[src/rtl/max7219_pkg.sv]
// Register map and framing constants shared by the MAX7219 receiver and transmitter.
// A frame is 16 bits, MSB first: [15:12] ignored, [11:8] address, [7:0] data.
package max7219_pkg;

    localparam logic [3:0] ADDR_NOP          = 4'h0;
    localparam logic [3:0] ADDR_DIGIT0       = 4'h1;
    localparam logic [3:0] ADDR_DIGIT1       = 4'h2;
    localparam logic [3:0] ADDR_DIGIT2       = 4'h3;
    localparam logic [3:0] ADDR_DIGIT3       = 4'h4;
    localparam logic [3:0] ADDR_DIGIT4       = 4'h5;
    localparam logic [3:0] ADDR_DIGIT5       = 4'h6;
    localparam logic [3:0] ADDR_DIGIT6       = 4'h7;
    localparam logic [3:0] ADDR_DIGIT7       = 4'h8;
    localparam logic [3:0] ADDR_DECODE_MODE  = 4'h9;
    localparam logic [3:0] ADDR_INTENSITY    = 4'hA;
    localparam logic [3:0] ADDR_SCAN_LIMIT   = 4'hB;
    localparam logic [3:0] ADDR_SHUTDOWN     = 4'hC;
    localparam logic [3:0] ADDR_DISPLAY_TEST = 4'hF;

    localparam int unsigned DIGIT_COUNT = 8;
    localparam logic [4:0]  FRAME_BITS  = 5'd16;

    // Digit registers are addressed 1..8; this maps an address onto digit[0..7].
    function automatic logic [2:0] digit_index(input logic [3:0] addr);
        logic [3:0] idx;
        idx = addr - ADDR_DIGIT0;
        return idx[2:0];
    endfunction

endpackage

[src/rtl/max7219_sync_edge.sv]
// Two-flop synchronizer with a third stage for edge detection.
// Edge pulses are registered, so level and the pulses line up in the same cycle.
module max7219_sync_edge #(
    parameter logic IDLE = 1'b0
) (
    input  logic clk,
    input  logic reset_n,
    input  logic async_in,
    output logic level,
    output logic rise,
    output logic fall
);

    logic [2:0] stage_q, stage_d;
    logic       rise_q, rise_d;
    logic       fall_q, fall_d;

    always_comb begin
        stage_d = {stage_q[1:0], async_in};
        rise_d  = stage_q[1] & ~stage_q[2];
        fall_d  = ~stage_q[1] & stage_q[2];
    end

    always_ff @(posedge clk) begin
        if (!reset_n) begin
            stage_q <= {3{IDLE}};
            rise_q  <= 1'b0;
            fall_q  <= 1'b0;
        end else begin
            stage_q <= stage_d;
            rise_q  <= rise_d;
            fall_q  <= fall_d;
        end
    end

    assign level = stage_q[2];
    assign rise  = rise_q;
    assign fall  = fall_q;

endmodule

[src/rtl/max7219_receiver.sv]
// MAX7219-compatible serial receiver: shifts 16-bit frames in under cs,
// latches them into the display register bank on cs rising edge.
module max7219_receiver
    import max7219_pkg::*;
(
    input  logic       clk,
    input  logic       reset_n,
    input  logic       spi_clk,
    input  logic       din,
    input  logic       cs,
    output logic       dout,
    output logic [7:0] digit [0:7],
    output logic [7:0] decode_mode,
    output logic [3:0] intensity,
    output logic [2:0] scan_limit,
    output logic       shutdown_n,
    output logic       display_test,
    output logic       wr_strobe,
    output logic [3:0] wr_addr,
    output logic [7:0] wr_data,
    output logic       frame_err
);

    logic spi_lvl, spi_rise, spi_fall;
    logic din_lvl, din_rise, din_fall;
    logic cs_lvl, cs_rise, cs_fall;

    max7219_sync_edge #(.IDLE(1'b0)) u_sync_spi (
        .clk      (clk),
        .reset_n  (reset_n),
        .async_in (spi_clk),
        .level    (spi_lvl),
        .rise     (spi_rise),
        .fall     (spi_fall)
    );

    max7219_sync_edge #(.IDLE(1'b0)) u_sync_din (
        .clk      (clk),
        .reset_n  (reset_n),
        .async_in (din),
        .level    (din_lvl),
        .rise     (din_rise),
        .fall     (din_fall)
    );

    max7219_sync_edge #(.IDLE(1'b1)) u_sync_cs (
        .clk      (clk),
        .reset_n  (reset_n),
        .async_in (cs),
        .level    (cs_lvl),
        .rise     (cs_rise),
        .fall     (cs_fall)
    );

    logic unused_sync;
    assign unused_sync = ^{spi_lvl, din_rise, din_fall};

    logic [15:0] shift_q, shift_d;
    logic [4:0]  bit_cnt_q, bit_cnt_d;
    logic        dout_q, dout_d;
    logic [7:0]  digit_q [0:7];
    logic [7:0]  digit_d [0:7];
    logic [7:0]  decode_mode_q, decode_mode_d;
    logic [3:0]  intensity_q, intensity_d;
    logic [2:0]  scan_limit_q, scan_limit_d;
    logic        shutdown_n_q, shutdown_n_d;
    logic        display_test_q, display_test_d;
    logic        wr_strobe_q, wr_strobe_d;
    logic [3:0]  wr_addr_q, wr_addr_d;
    logic [7:0]  wr_data_q, wr_data_d;
    logic        frame_err_q, frame_err_d;

    logic        shift_en;
    logic        latch;
    logic [4:0]  cnt_base;
    logic [3:0]  frame_addr;
    logic [7:0]  frame_data;

    always_comb begin
        shift_d        = shift_q;
        dout_d         = dout_q;
        digit_d        = digit_q;
        decode_mode_d  = decode_mode_q;
        intensity_d    = intensity_q;
        scan_limit_d   = scan_limit_q;
        shutdown_n_d   = shutdown_n_q;
        display_test_d = display_test_q;
        wr_addr_d      = wr_addr_q;
        wr_data_d      = wr_data_q;
        wr_strobe_d    = 1'b0;
        frame_err_d    = 1'b0;
        frame_addr     = shift_q[11:8];
        frame_data     = shift_q[7:0];

        // A bit arriving with the cs rise belongs to no frame and is dropped.
        shift_en = spi_rise && !cs_lvl && !cs_rise;
        cnt_base = cs_fall ? '0 : bit_cnt_q;
        bit_cnt_d = cnt_base;
        if (shift_en) begin
            shift_d = {shift_q[14:0], din_lvl};
            if (cnt_base != FRAME_BITS) begin
                bit_cnt_d = cnt_base + 5'd1;
            end
        end

        if (spi_fall) begin
            dout_d = shift_q[15];
        end

        latch = cs_rise && (bit_cnt_q == FRAME_BITS);
        if (cs_rise && !latch) begin
            frame_err_d = 1'b1;
        end

        if (latch) begin
            wr_strobe_d = 1'b1;
            wr_addr_d   = frame_addr;
            wr_data_d   = frame_data;
            case (frame_addr)
                ADDR_DIGIT0, ADDR_DIGIT1, ADDR_DIGIT2, ADDR_DIGIT3,
                ADDR_DIGIT4, ADDR_DIGIT5, ADDR_DIGIT6, ADDR_DIGIT7:
                    digit_d[digit_index(frame_addr)] = frame_data;
                ADDR_DECODE_MODE:  decode_mode_d  = frame_data;
                ADDR_INTENSITY:    intensity_d    = frame_data[3:0];
                ADDR_SCAN_LIMIT:   scan_limit_d   = frame_data[2:0];
                ADDR_SHUTDOWN:     shutdown_n_d   = frame_data[0];
                ADDR_DISPLAY_TEST: display_test_d = frame_data[0];
                default: ;
            endcase
        end
    end

    always_ff @(posedge clk) begin
        if (!reset_n) begin
            shift_q        <= '0;
            bit_cnt_q      <= '0;
            dout_q         <= 1'b0;
            for (int unsigned i = 0; i < DIGIT_COUNT; i++) begin
                digit_q[i] <= '0;
            end
            decode_mode_q  <= '0;
            intensity_q    <= '0;
            scan_limit_q   <= '0;
            shutdown_n_q   <= 1'b0;
            display_test_q <= 1'b0;
            wr_strobe_q    <= 1'b0;
            wr_addr_q      <= '0;
            wr_data_q      <= '0;
            frame_err_q    <= 1'b0;
        end else begin
            shift_q        <= shift_d;
            bit_cnt_q      <= bit_cnt_d;
            dout_q         <= dout_d;
            digit_q        <= digit_d;
            decode_mode_q  <= decode_mode_d;
            intensity_q    <= intensity_d;
            scan_limit_q   <= scan_limit_d;
            shutdown_n_q   <= shutdown_n_d;
            display_test_q <= display_test_d;
            wr_strobe_q    <= wr_strobe_d;
            wr_addr_q      <= wr_addr_d;
            wr_data_q      <= wr_data_d;
            frame_err_q    <= frame_err_d;
        end
    end

    assign dout         = dout_q;
    assign digit        = digit_q;
    assign decode_mode  = decode_mode_q;
    assign intensity    = intensity_q;
    assign scan_limit   = scan_limit_q;
    assign shutdown_n   = shutdown_n_q;
    assign display_test = display_test_q;
    assign wr_strobe    = wr_strobe_q;
    assign wr_addr      = wr_addr_q;
    assign wr_data      = wr_data_q;
    assign frame_err    = frame_err_q;

endmodule

[config.mk]
export PLATFORM = asap7
export DESIGN_NAME = max7219_receiver
export DESIGN_NICKNAME = d
export VERILOG_FILES = /design/src/rtl/max7219_pkg.sv /design/src/rtl/max7219_sync_edge.sv /design/src/rtl/max7219_receiver.sv
export SDC_FILE = /design/constraint.sdc
export NUM_CORES = 1
export LEC_CHECK = 0
export ABC_AREA = 1
export BUFFER_PORTS_ARGS = -buffer_cell BUFx4_ASAP7_75t_R
export CELL_PAD_IN_SITES_DETAIL_PLACEMENT = 1
export CELL_PAD_IN_SITES_GLOBAL_PLACEMENT = 1
export CORE_ASPECT_RATIO = 1.2
export CORE_MARGIN = 1
export CORE_UTILIZATION = 46
export CORNER = TC
export DETAILED_ROUTE_END_ITERATION = 8
export GPL_TIMING_DRIVEN = 0
export PLACE_DENSITY = 0.85
export RECOVER_POWER = 100
export SLEW_MARGIN = 20
export SYNTH_ARGS = -nofsm -noshare
export SYNTH_HDL_FRONTEND = slang
export SYNTH_SLANG_ARGS = --single-unit
[constraint.sdc]
# times in ps, capacitances in fF
create_clock -name clk -period 360 [get_ports clk]
set_input_delay 54 -clock clk [delete_from_list [all_inputs] [get_ports clk]]
set_output_delay 54 -clock clk [all_outputs]
set_load 1 [all_outputs]
# After elaboration in Yosys (flattened, before gate mapping)
# Cells that the tools add are included.
[classes] bitwise_logic=9 n_reduce_logical=15 muxes=8 shifts=0 n_mul=0 div=0 n_eq_ne=15 order_cmp=2 n_addsub=2
[ops] op="$bwmux W64" n=1
[ops] op="$demux W8 S3" n=1
[ops] op="$eq A4 B4 Y1 const B" n=6
[ops] op="$eq A4 B3 Y1 const B" n=4
[ops] op="$mux W5" n=3
[ops] op="$reduce_and A2 Y1" n=6
[ops] op="$eq A4 B2 Y1 const B" n=2
[ops] op="$mux W8" n=1
[ops] op="$reduce_or A8 Y1" n=1
[ops] op="$add A5 B1 Y5 const B" n=1
[ops] op="$eq A5 B5 Y1 const B" n=1
[ops] op="$logic_and A1 B1 Y1" n=5
[ops] op="$ne A5 B5 Y1 const B" n=1
[ops] op="$and A1 B1 Y1" n=4
[ops] op="$eq A4 B1 Y1 const B" n=1
[ops] op="$ge A4 B4 Y1 const B" n=1
[ops] op="$lt A4 B1 Y1 const B" n=1
[ops] op="$not A1 Y1" n=4
[ops] op="$not A3 Y4" n=1
[ops] op="$logic_not A1 Y1" n=3
[ops] op="$sub A3 B1 Y3 const B" n=1
[ops] op="$mux W1" n=2
[totals] ramBits=0 regBits=130 latch_bits=0 rom_bits=0 input_bits=5 memories=0 wordCells=78 out_inout_bits=96

# Logic depth before layout (Yosys ltp)
# Gate-level depths: netlist of run 1.
[depth] word_depth=7 ltp_mapped=8 ltp_nobuf=8

# Hierarchy
# Synthesis of run 1 repeated with hierarchy kept, for this count alone.
[unflattened] cells_unflattened=683 area_unflattened_um2=94.595
[by_module_without_submodules] mod="max7219_receiver" cells_per_inst=639 area_per_inst_um2=86.970 instances=1 seq_area_each_um2=34.117
[by_module_without_submodules] mod="max7219_sync_edge (u_sync_din ...)" cells_per_inst=15 area_per_inst_um2=2.668 instances=2 seq_area_each_um2=1.458
[by_module_without_submodules] mod="max7219_sync_edge (u_sync_cs)" cells_per_inst=14 area_per_inst_um2=2.289 instances=1 seq_area_each_um2=1.458

# Least setup slack after synthesis of run 1
# OpenSTA, ideal clock, no wires.
[synth_path] kind="register to register" start="register u_sync_cs.rise_q (netlist: u_sync_cs.rise)" end="register decode_mode_q[5] (netlist: decode_mode[5])" path_slack_ps=100.4 arrival_ps=238.9 path_buffers=1 period_less_slack_ps=259.6 setup_time_ps=20.7 t_required_ps=339.3 path_stages_with_launch=8 path_cell_list="DFFHQNx1 NOR2x1 NAND3x2 NOR2x1 NAND2x2 BUFx6f OAI21x1 AOI21x1"
[synth_via] elab_chain_len=2
[synth_rtl] element="from (decl)" line="max7219_sync_edge.sv:15" source="logic rise_q, rise_d;"
[synth_rtl] element="from (signal assigned)" line="max7219_sync_edge.sv:31" source="rise_q <= rise_d;"
[synth_rtl] element="$logic_and A1 B1 Y1" line="max7219_receiver.sv:110" source="latch = cs_rise && (bit_cnt_q == FRAME_BITS);"
[synth_rtl] element="$reduce_and A2 Y1 (no line)"
[synth_rtl] element="to (signal assigned)" line="max7219_receiver.sv:155" source="decode_mode_q <= decode_mode_d;"
[synth_rtl] element="to (decl)" line="max7219_receiver.sv:63" source="logic [7:0] decode_mode_q, decode_mode_d;"
# No other way between the ends.
# A chain may end at the register's enable or synchronous reset.

# Worst setup path after layout of run 1
[layout_path] start="register u_sync_cs.rise_q (netlist: u_sync_cs.rise)" end="register digit_q (netlist bit digit[14])"
[layout_via] elab_chain_len=2
[layout_rtl] element="$logic_and A1 B1 Y1" line="max7219_receiver.sv:110"
[layout_rtl] element="$reduce_and A2 Y1 (no line)"
[layout_rtl] element="to (signal assigned)" line="max7219_receiver.sv:154" source="digit_q <= digit_d;"
[layout_rtl] element="to (decl)" line="max7219_receiver.sv:61" source="logic [7:0] digit_q [0:7];"
# No other way between the ends.

==> reports/results.tsv, run 1 <==
metric	value	unit
status	complete, no violations	
core_area	184.4	µm²
crit_top_cell	NOR2x1	
setup_violations	0	
wl_m3	924	µm
die_h	16.94	µm
ys_seq_elements	130	
htreeDepth	4	
cp.required	426	ps
antenna_cells	0	
io_pins	101	
synth.net_count	639	
cp-end-kind	register	
start_kind	register	
post-route-drc-count	0	
num_vias	5484	
synth_warnings	1	
ys.flop_type	DFFHQNx1	
grtUsageTotal	9.147	%
ff2ff_path_depth	7	
setup_tns	0	ps
clkTransAtPathRegs	15	ps
wl_m4	92	µm
netlist.area_leader.share	44.28	%
cts_tree	built	
post-dp-hpwl	1301	µm
slowest_stage	DFFHQNx1	
worstPathMaxFanout	10	
layout_common_cells	DFFHQNx1, INVx1, BUFx4, OAI21x1, AOI21x1	
cts.sinks	130	
start_util	46.42	%
ys_seq_area_share	44.28	%
hold_path.class	input pin to register	
synthDistinctLibCells	28	
overflow	0	
vdd_drop_max	3447	µV
cts_root_buf	BUFx4	
area.growth.synth_to_final	21.53	%
clock_path_buffers	2	
synth_area_per_cell	0.1350	µm²
crit_path_cell_trace	NOR2x1 -> NAND3x2 -> NOR2x1 -> NAND2x1 -> BUFx2 -> OAI21x1 -> AOI21x1	
fin_ws	42.97	ps
ant_nets	0	
maxCapViolCount	0	
drt_first_pass_iters	3	
fillers	1256	
numPortBuffers	99	
min_to	u_sync_spi.stage_q[0]	
max_slew_margin	61.04	%
finalWeightedCongestion	0.5402	
grt_max_degree	17	
final_nets	760	
p_leak	108.8	nW
final_common_cell	DFFHQNx1	
tightest_slew	124.7	ps
fmax	3154	MHz
slowest_delay	62	ps
drive_gt1_share	33.12	%
finalHoldViolations	0	
wl	1756	µm
final_max_slew_viol_count	0	
worstSetupPathType	register to register	
fp.dieArea	244.9	µm²
period_share	88.06	%
synthCells	634	
netlist_area	85.61	µm²
rr_startpoint	u_sync_cs.rise	
detailedPlace.worstSlack	69.07	ps
multi_input_area	37.78	µm²
rsz0062_at_grt	no	
via_per_inst	6.253	
fin_worst_skew	5.079	ps
die_x	14.45	µm
power	0.9582	mW
timing.rr.end	digit[14]	
clk_latency	83	ps
drt_iter0_drc	50	
grt_pass1_wl	2813	µm
yosys.area.top_type	DFFHQNx1	
regArea	37.91	µm²
crit_family	simple AND/OR/NAND/NOR gates	
period_needed	317.0	ps
hold_depth	3	
ys_async_sr_fraction	0	%
hold_start	spi_clk	
crit_buf_inv	1	
synth_area_leaders	DFFHQNx1, OAI21x1, AOI21x1, INVx1, NAND3x1	
first_global_vias	5720	
m2Wirelength	681	µm
cp.arrival	383	ps
wl_per_cell	2.002	µm
cts_buffers	17	
rrSetupSlack	43	ps
crit_start	u_sync_cs.rise	
p_per_area	9210	mW/mm²
num_rows	55	
-- what timing repair did --
| item | 4_1_cts | 5_1_grt |
|---|---|---|
| hold buffers | 3 | 0 |
| setup endpoints to repair | 0 | 0 |
| setup buffers | 0 | 0 |
| endpoints found under the hold margin | 3 | 0 |
| gates resized for setup | 0 | 0 |
-- worst max-delay path by stage --
| stage | end | slack (ps) | cells after the start |
|---|---|---|---|
| final | digit[14] | 43 | 7 |
| after global routing | digit[14] | 28 | 7 |
| after CTS | digit[5] | 69 | 7 |
| after detailed placement | decode_mode[5] | 69 | 7 |
| after global placement | decode_mode[5] | 72 | 7 |
| after floorplan | decode_mode[5] | 100 | 7 |
-- worst register-to-register path, stage delays in order (launching register included) --
cell and delay (ps):
DFFHQNx1 62, NOR2x1 23, NAND3x2 42, NOR2x1 42, NAND2x1 44, BUFx2 51, OAI21x1 21, AOI21x1 15
-- logic make-up after synthesis --
group                  synth area share (%)
buffers and inverters                 10.87
AND/OR/NAND/NOR                       21.85
flip-flops                            44.28
AO/OA/AOI/OAI                         23.01
-- power breakdown --
part	leakage (nW)	internal [mW]	switching, mW
registers	28.5	0.431	0.00100
logic	71.7	0.00973	0.0188
clock network	8.69	0.314	0.183
-- per-stage QoR --
step	area (µm²)	hold slack (ps)	utilization [%]	std cells
global route	104.0	8.812	56.41	877
CTS	105.0	12.44	56.95	877
detailed placement	98.93	46.30	53.64	843
global placement	98.93	46.86	53.64	843
floorplan	85.61	45.68	-	634
finish	104.0	14.90	56.41	877
-- layer usage --
metal | vias up | GRT usage [%] | part of all wire, %
M3 | 189 | 20.03 | 53
M6 | 0 | 0 | 0
M2 | 3012 | 18.60 | 39
M1 | 2223 | - | -
M7 | - | 0 | 0
M4 | 60 | 2.702 | 5.2
M5 | 0 | 3.121 | 3.2
-- state kept, by name, indices dropped and copies added (netlist names), 3 cells and up --
signal / count
u_sync_cs.stage_q: 3
wr_data: 8
u_sync_spi.stage_q: 3
decode_mode: 8
intensity: 4
digit: 64
scan_limit: 3
bit_cnt_q: 5
shift_q: 16
wr_addr: 4
u_sync_din.stage_q: 3
-- cells in the mapped netlist (2+ instances only) --
cell      number
AND2x2        40
NAND3x2        4
NOR2x1        39
AO21x1         7
BUFx2         15
DFFHQNx1     130
NOR3x1         2
NAND2x2        3
INVx1        120
NAND3x1       27
NOR2x2        10
NAND2x1       27
OA21x2        22
AND3x1        10
OAI21x1       74
BUFx3         14
OR2x2          4
AO22x1        12
BUFx6f        10
AND2x4         2
AOI21x1       55
-- layout make-up --
cell class	instances	area share (%)
buffer	40	3.405
clock buffer	24	5.031
clock inverter	7	0.6306
inverter	122	5.185
multi-input combinational	342	36.31
sequential	130	36.43
tap	110	3.083
timing repair buffer	102	9.921
Power figures use the tool's default switching activity.
==> inputs of run 2 (changes only) <==
Settings changed: GPL_TIMING_DRIVEN 0 to 1, HOLD_SLACK_MARGIN set to 15.0.
==> run 2 against run 1 <==
The run now ends with slew limit unresolved. Fmax decreased by 1.4%. Critical endpoint is now digit[62]. Via count increased by 0.26%. Final area decreased by 1.4%. Power increased by 2.2%. Sequential cell count unchanged. Highest routed layer unchanged. Register-to-register slack got worse by 4 ps. Final cell count decreased by 2.4%. Hold slack improved by 4.1 ps. Global-route usage decreased by 0.22 points.
==> reports/results.tsv, run 2 (synthesized netlist as in run 1, its figures left out) <==
metric	value	unit	change
cts.sinks	130		unchanged
grt_max_degree	71		was 17
slowest_stage	DFFHQNx1		unchanged
timing.rr.end	digit[62]		was digit[14]
htreeDepth	4		unchanged
worstSetupPathType	register to register		unchanged
slowest_delay	73	ps	was 62 ps
max_slew_margin	-41.58	%	was 61.04%
drive_gt1_share	31.90	%	was 33.12%
p_per_area	9543	mW/mm²	was 9210 mW/mm²
die_x	14.45	µm	unchanged
maxCapViolCount	0		unchanged
worstPathMaxFanout	16		was 10
wl	1729	µm	was 1756 µm
antenna_cells	0		unchanged
area.growth.synth_to_final	19.84	%	was 21.53%
regArea	37.91	µm²	unchanged
postCtsSetupBuffers	0		unchanged
grtUsageTotal	8.927	%	was 9.147%
setup_violations	0		unchanged
crit_buf_inv	0		was 1
num_rows	55		unchanged
first_global_vias	5498		was 5720
period_share	89.28	%	was 88.06%
post-dp-hpwl	1205	µm	was 1301 µm
finalWeightedCongestion	0.5362		was 0.5402
drt_iter0_drc	67		was 50
fillers	1245		was 1256
layout.cells.non_filler	856		was 877
layout_common_cells	DFFHQNx1, INVx1, BUFx4, OAI21x1, AOI21x1		unchanged
cp.arrival	398	ps	was 383 ps
tightest_slew	453.1	ps	was 124.7 ps
hold_depth	3		unchanged
final_nets	738		was 760
crit_path_cell_trace	AND2x2 -> AO21x2 -> NAND3x1 -> AND2x2 -> NOR2x2		was NOR2x1 -> NAND3x2 -> NOR2x1 -> NAND2x1 -> BUFx2 -> OAI21x1 -> AOI21x1
finalHoldViolations	0		unchanged
period_needed	321.4	ps	was 317.0 ps
min_to	u_sync_spi.stage_q[0]		unchanged
wl_m3	901	µm	was 924 µm
core_area	184.4	µm²	unchanged
status	complete, but fails checks		was complete, no violations
clock_path_buffers	2		unchanged
wl_per_cell	2.020	µm	was 2.002 µm
num_vias	5498		was 5484
hold_start	reset_n		was spi_clk
cp-end-kind	register		unchanged
rr_startpoint	shift_q[8]		was u_sync_cs.rise
setup_tns	0	ps	unchanged
violations	slew limit		
fp.dieArea	244.9	µm²	unchanged
fin_worst_skew	7.072	ps	was 5.079 ps
detailedPlace.worstSlack	68.29	ps	was 69.07 ps
numPortBuffers	100		was 99
cts_tree	built		unchanged
overflow	0		unchanged
grt_pass1_wl	2741	µm	was 2813 µm
place_inst	816		was 843
cp.required	436	ps	was 426 ps
rsz0062_at_grt	no		unchanged
final_max_slew_viol_count	71		was 0
ff2ff_path_depth	5		was 7
post-route-drc-count	0		unchanged
cts_root_buf	BUFx4		unchanged
rrSetupSlack	39	ps	was 43 ps
wl_m4	94	µm	was 92 µm
hold_path.class	input pin to register		unchanged
final_common_cell	DFFHQNx1		unchanged
cts_buffers	17		unchanged
fmax	3111	MHz	was 3154 MHz
ant_nets	0		unchanged
fin_ws	38.61	ps	was 42.97 ps
die_h	16.94	µm	unchanged
multi_input_area	38.16	µm²	was 37.78 µm²
start_kind	register		unchanged
via_per_inst	6.423		was 6.253
drt_first_pass_iters	3		unchanged
crit_family	simple AND/OR/NAND/NOR gates		unchanged
cts_resized	0		unchanged
vdd_drop_max	3807	µV	was 3447 µV
power	0.9791	mW	was 0.9582 mW
io_pins	101		unchanged
clk_latency	86	ps	was 83 ps
clkTransAtPathRegs	14	ps	was 15 ps
start_util	46.42	%	unchanged
crit_top_cell	AND2x2		was NOR2x1
m2Wirelength	677	µm	was 681 µm
p_leak	105.5	nW	was 108.8 nW
largest_reg_flops	64		unchanged
==> run 2: cell types whose count changed in the layout (fill, tap and decap cells not counted), moves of 2 or more <==
| cell | change |
|---|---|
| BUFx10 | +2 |
| BUFx2 | -13 |
| BUFx6f | -6 |
| INVx5 | -2 |
| INVx6 | -2 |
| NAND2x1 | -2 |
| NAND2x2 | +2 |
| NAND3x1 | -2 |
| NAND3x2 | +2 |
==> run 2: worst max path at each step <==
stage	from	end	slack [ps]	cells past startpoint
final	shift_q[8]	digit[62]	39	5
after floorplan	u_sync_cs.rise	decode_mode[5]	100	7
after global placement	shift_q[8]	digit[62]	75	5
after CTS	bit_cnt_q[1]	digit[16]	67	6
after detailed placement	u_sync_cs.rise	digit[16]	68	6
after global routing	shift_q[8]	digit[62]	29	5
==> run 2: stage by stage <==
stage	hold slack (ps)	area [µm²]	utilization, %
floorplan	45.68	85.61	-
global placement	47.14	96.26	52.19
detailed placement	46.68	96.26	52.19
CTS	16.70	102.9	55.79
global route	13.72	102.6	55.63
finish	19.03	102.6	55.63
==> run 2: what timing repair did <==
action	in CTS	in global routing
hold buffers	7	1
endpoints found under the hold margin	3	1
setup endpoints to repair	0	0
==> run 2: worst reg2reg max path, delay by kind of cell (launching register included) <==
kind,cells,stage delay [ps]
AO/OA/AOI/OAI,1,49
flip-flops,1,73
AND/OR/NAND/NOR,4,189
==> run 2: where the power goes <==
part	total [mW]	switching (mW)	internal, mW
Clock	0.515	0.175	0.340
Sequential	0.433	0.00106	0.431
Combinational	0.0315	0.0180	0.0134
Total	0.979	0.194	0.785
==> run 2: cell type report <==
| cell class | count | area share [%] |
|---|---|---|
| Multi-Input combinational cell | 342 | 37.19 |
| Sequential cell | 130 | 36.95 |
| Timing Repair Buffer | 120 | 11.50 |
| Clock buffer | 29 | 5.755 |
| Inverter | 122 | 5.272 |
| Tap cell | 110 | 3.126 |
| Clock inverter | 3 | 0.2132 |
==> run 2: routing by layer <==
layer,part of all wire [%],up-vias,GRT usage [%]
M1,-,2178,-
M2,39,3065,18.43
M3,52,193,19.00
M4,5.4,62,3.104
M5,3.2,0,2.986
M6,0,0,0
M7,0,-,0
==> inputs of run 3 (changes only) <==
Settings changed: CTS_BUF_LIST set to BUFx16f_ASAP7_75t_R, CTS_CLUSTER_SIZE set to 28, REMOVE_ABC_BUFFERS set to 1.
==> run 3 against run 2 <==
The run now ends clean. Utilization shrank 0.19 points. Hold slack gained 3.6 ps. Critical path depth grew 1. Register-to-register slack gained 11 ps. Sequential cell count is the same. Via count shrank 2.0%. Count of clock-buffer cells in the layout shrank 11. First-iteration DRC count grew 34%. Sequential power is essentially flat. Final area shrank 0.34%. Critical endpoint is now decode_mode[7].
==> reports/results.tsv, run 3 (synthesized netlist as in run 1, its figures left out) <==
metric	value	unit	change
cp.arrival	350	ps	was 398 ps
clk_latency	61	ps	was 86 ps
rrSetupSlack	49	ps	was 39 ps
fin_worst_skew	10.75	ps	was 7.072 ps
maxCapViolCount	0		unchanged
period_share	86.34	%	was 89.28%
postCtsSetupBuffers	0		unchanged
start_kind	register		unchanged
multi_input_area	37.78	µm²	was 38.16 µm²
overflow	0		unchanged
drt_iter0_drc	90		was 67
drive_gt1_share	30.35	%	was 31.90%
rsz0062_at_grt	no		unchanged
largest_reg_flops	64		unchanged
status	complete, no violations		was complete, but fails checks
p_per_area	9878	mW/mm²	was 9543 mW/mm²
cts_tree	built		unchanged
worstSetupPathType	register to register		unchanged
wl_m3	891	µm	was 901 µm
grtUsageTotal	8.686	%	was 8.927%
cts_hold_buffers	0		was 7
wl_m4	86	µm	was 94 µm
area.growth.synth_to_final	19.43	%	was 19.84%
final_nets	730		was 738
wl_per_cell	1.980	µm	was 2.020 µm
setup_violations	0		unchanged
finalWeightedCongestion	0.5505		was 0.5362
cts.sinks	130		unchanged
first_global_vias	5438		was 5498
worstPathMaxFanout	16		unchanged
post-dp-hpwl	1185	µm	was 1205 µm
regArea	37.91	µm²	unchanged
num_vias	5390		was 5498
cts_resized	0		unchanged
m2Wirelength	645	µm	was 677 µm
layout_common_cells	DFFHQNx1, INVx1, BUFx4, OAI21x1, AOI21x1		unchanged
fp.dieArea	244.9	µm²	unchanged
htreeDepth	4		unchanged
cts_buffers	17		unchanged
cp.required	399	ps	was 436 ps
vdd_drop_max	4447	µV	was 3807 µV
grt_max_degree	41		was 71
wl	1679	µm	was 1729 µm
drt_first_pass_iters	3		unchanged
cts_root_buf	BUFx16f		was BUFx4
numPortBuffers	100		unchanged
ant_nets	0		unchanged
hold_path.class	input pin to register		unchanged
final_common_cell	DFFHQNx1		unchanged
die_x	14.45	µm	unchanged
start_util	46.42	%	unchanged
core_area	184.4	µm²	unchanged
p_leak	105.8	nW	was 105.5 nW
finalHoldViolations	0		unchanged
layout.cells.non_filler	848		was 856
post-route-drc-count	0		unchanged
final_max_slew_viol_count	0		was 71
fmax	3217	MHz	was 3111 MHz
antenna_cells	0		unchanged
place_inst	816		unchanged
max_slew_margin	40.37	%	was -41.58%
period_needed	310.8	ps	was 321.4 ps
die_h	16.94	µm	unchanged
io_pins	101		unchanged
cp-end-kind	register		unchanged
fillers	1245		unchanged
final_cell_area	102.3	µm²	was 102.6 µm²
num_rows	55		unchanged
tightest_slew	190.8	ps	was 453.1 ps
via_per_inst	6.356		was 6.423
grt_pass1_wl	2689	µm	was 2741 µm
place_area	96.32	µm²	was 96.26 µm²
clkTransAtPathRegs	11	ps	was 14 ps
clock_path_buffers	2		unchanged
run 3: cell count changes in the layout (fill, tap and decap cells not counted), sizes merged:
cell	change
INV	+11
BUF	-19
run 3: metrics by stage:
| stage | power, mW | util, % | worst slack, ps | setup TNS [ps] | hold WS (ps) |
|---|---|---|---|---|---|
| floorplan | 0.4617 | - | -37.41 | -383.2 | 45.15 |
| global placement | 0.4709 | 52.22 | 77.93 | 0 | 46.69 |
| detailed placement | 0.4714 | 52.22 | 70.15 | 0 | 46.66 |
| CTS | 1.014 | 55.83 | 66.74 | 0 | 20.16 |
| global route | 1.030 | 55.44 | 31.62 | 0 | 19.09 |
| finish | 1.010 | 55.44 | 49.17 | 0 | 22.60 |
run 3: final cells by class:
type                       instances  area share [%]
clock buffer                      18           5.647
clock inverter                    14          0.8556
inverter                         122           5.290
multi-input combinational        342           36.95
sequential                       130           37.07
tap                              110           3.137
timing repair buffer             112           11.05
run 3: worst max-delay path: stages, from the launching register on:
cell	delay, ps
DFFHQNx1	59
NOR2x1	22
NAND3x2	37
NOR2x1	34
NAND2x1	89
OAI21x1	26
AOI21x1	18
run 3: final timing paths:
check / cells after the start / endpoint / start
setup / recovery: 6 / decode_mode[7] / u_sync_cs.rise
hold reg to reg: 1 / u_sync_cs.stage_q[1] / u_sync_cs.stage_q[0]
setup reg to reg: 6 / decode_mode[7] / u_sync_cs.rise
hold / removal: 2 / u_sync_spi.stage_q[0] / spi_clk
run 3: report_power, final:
group | switching (mW) | internal [mW]
Sequential | 0.00105 | 0.434
Combinational | 0.0176 | 0.00813
Clock | 0.198 | 0.351
Total | 0.217 | 0.793
run 3: routing by layer:
| layer | global-route usage (%) | part of all wire, % | up-vias |
|---|---|---|---|
| M7 | 0 | 0 | - |
| M6 | 0 | 0 | 0 |
| M5 | 2.935 | 3.3 | 0 |
| M4 | 2.461 | 5.1 | 68 |
| M3 | 18.89 | 53 | 231 |
| M2 | 17.94 | 38 | 2927 |
| M1 | - | - | 2164 |
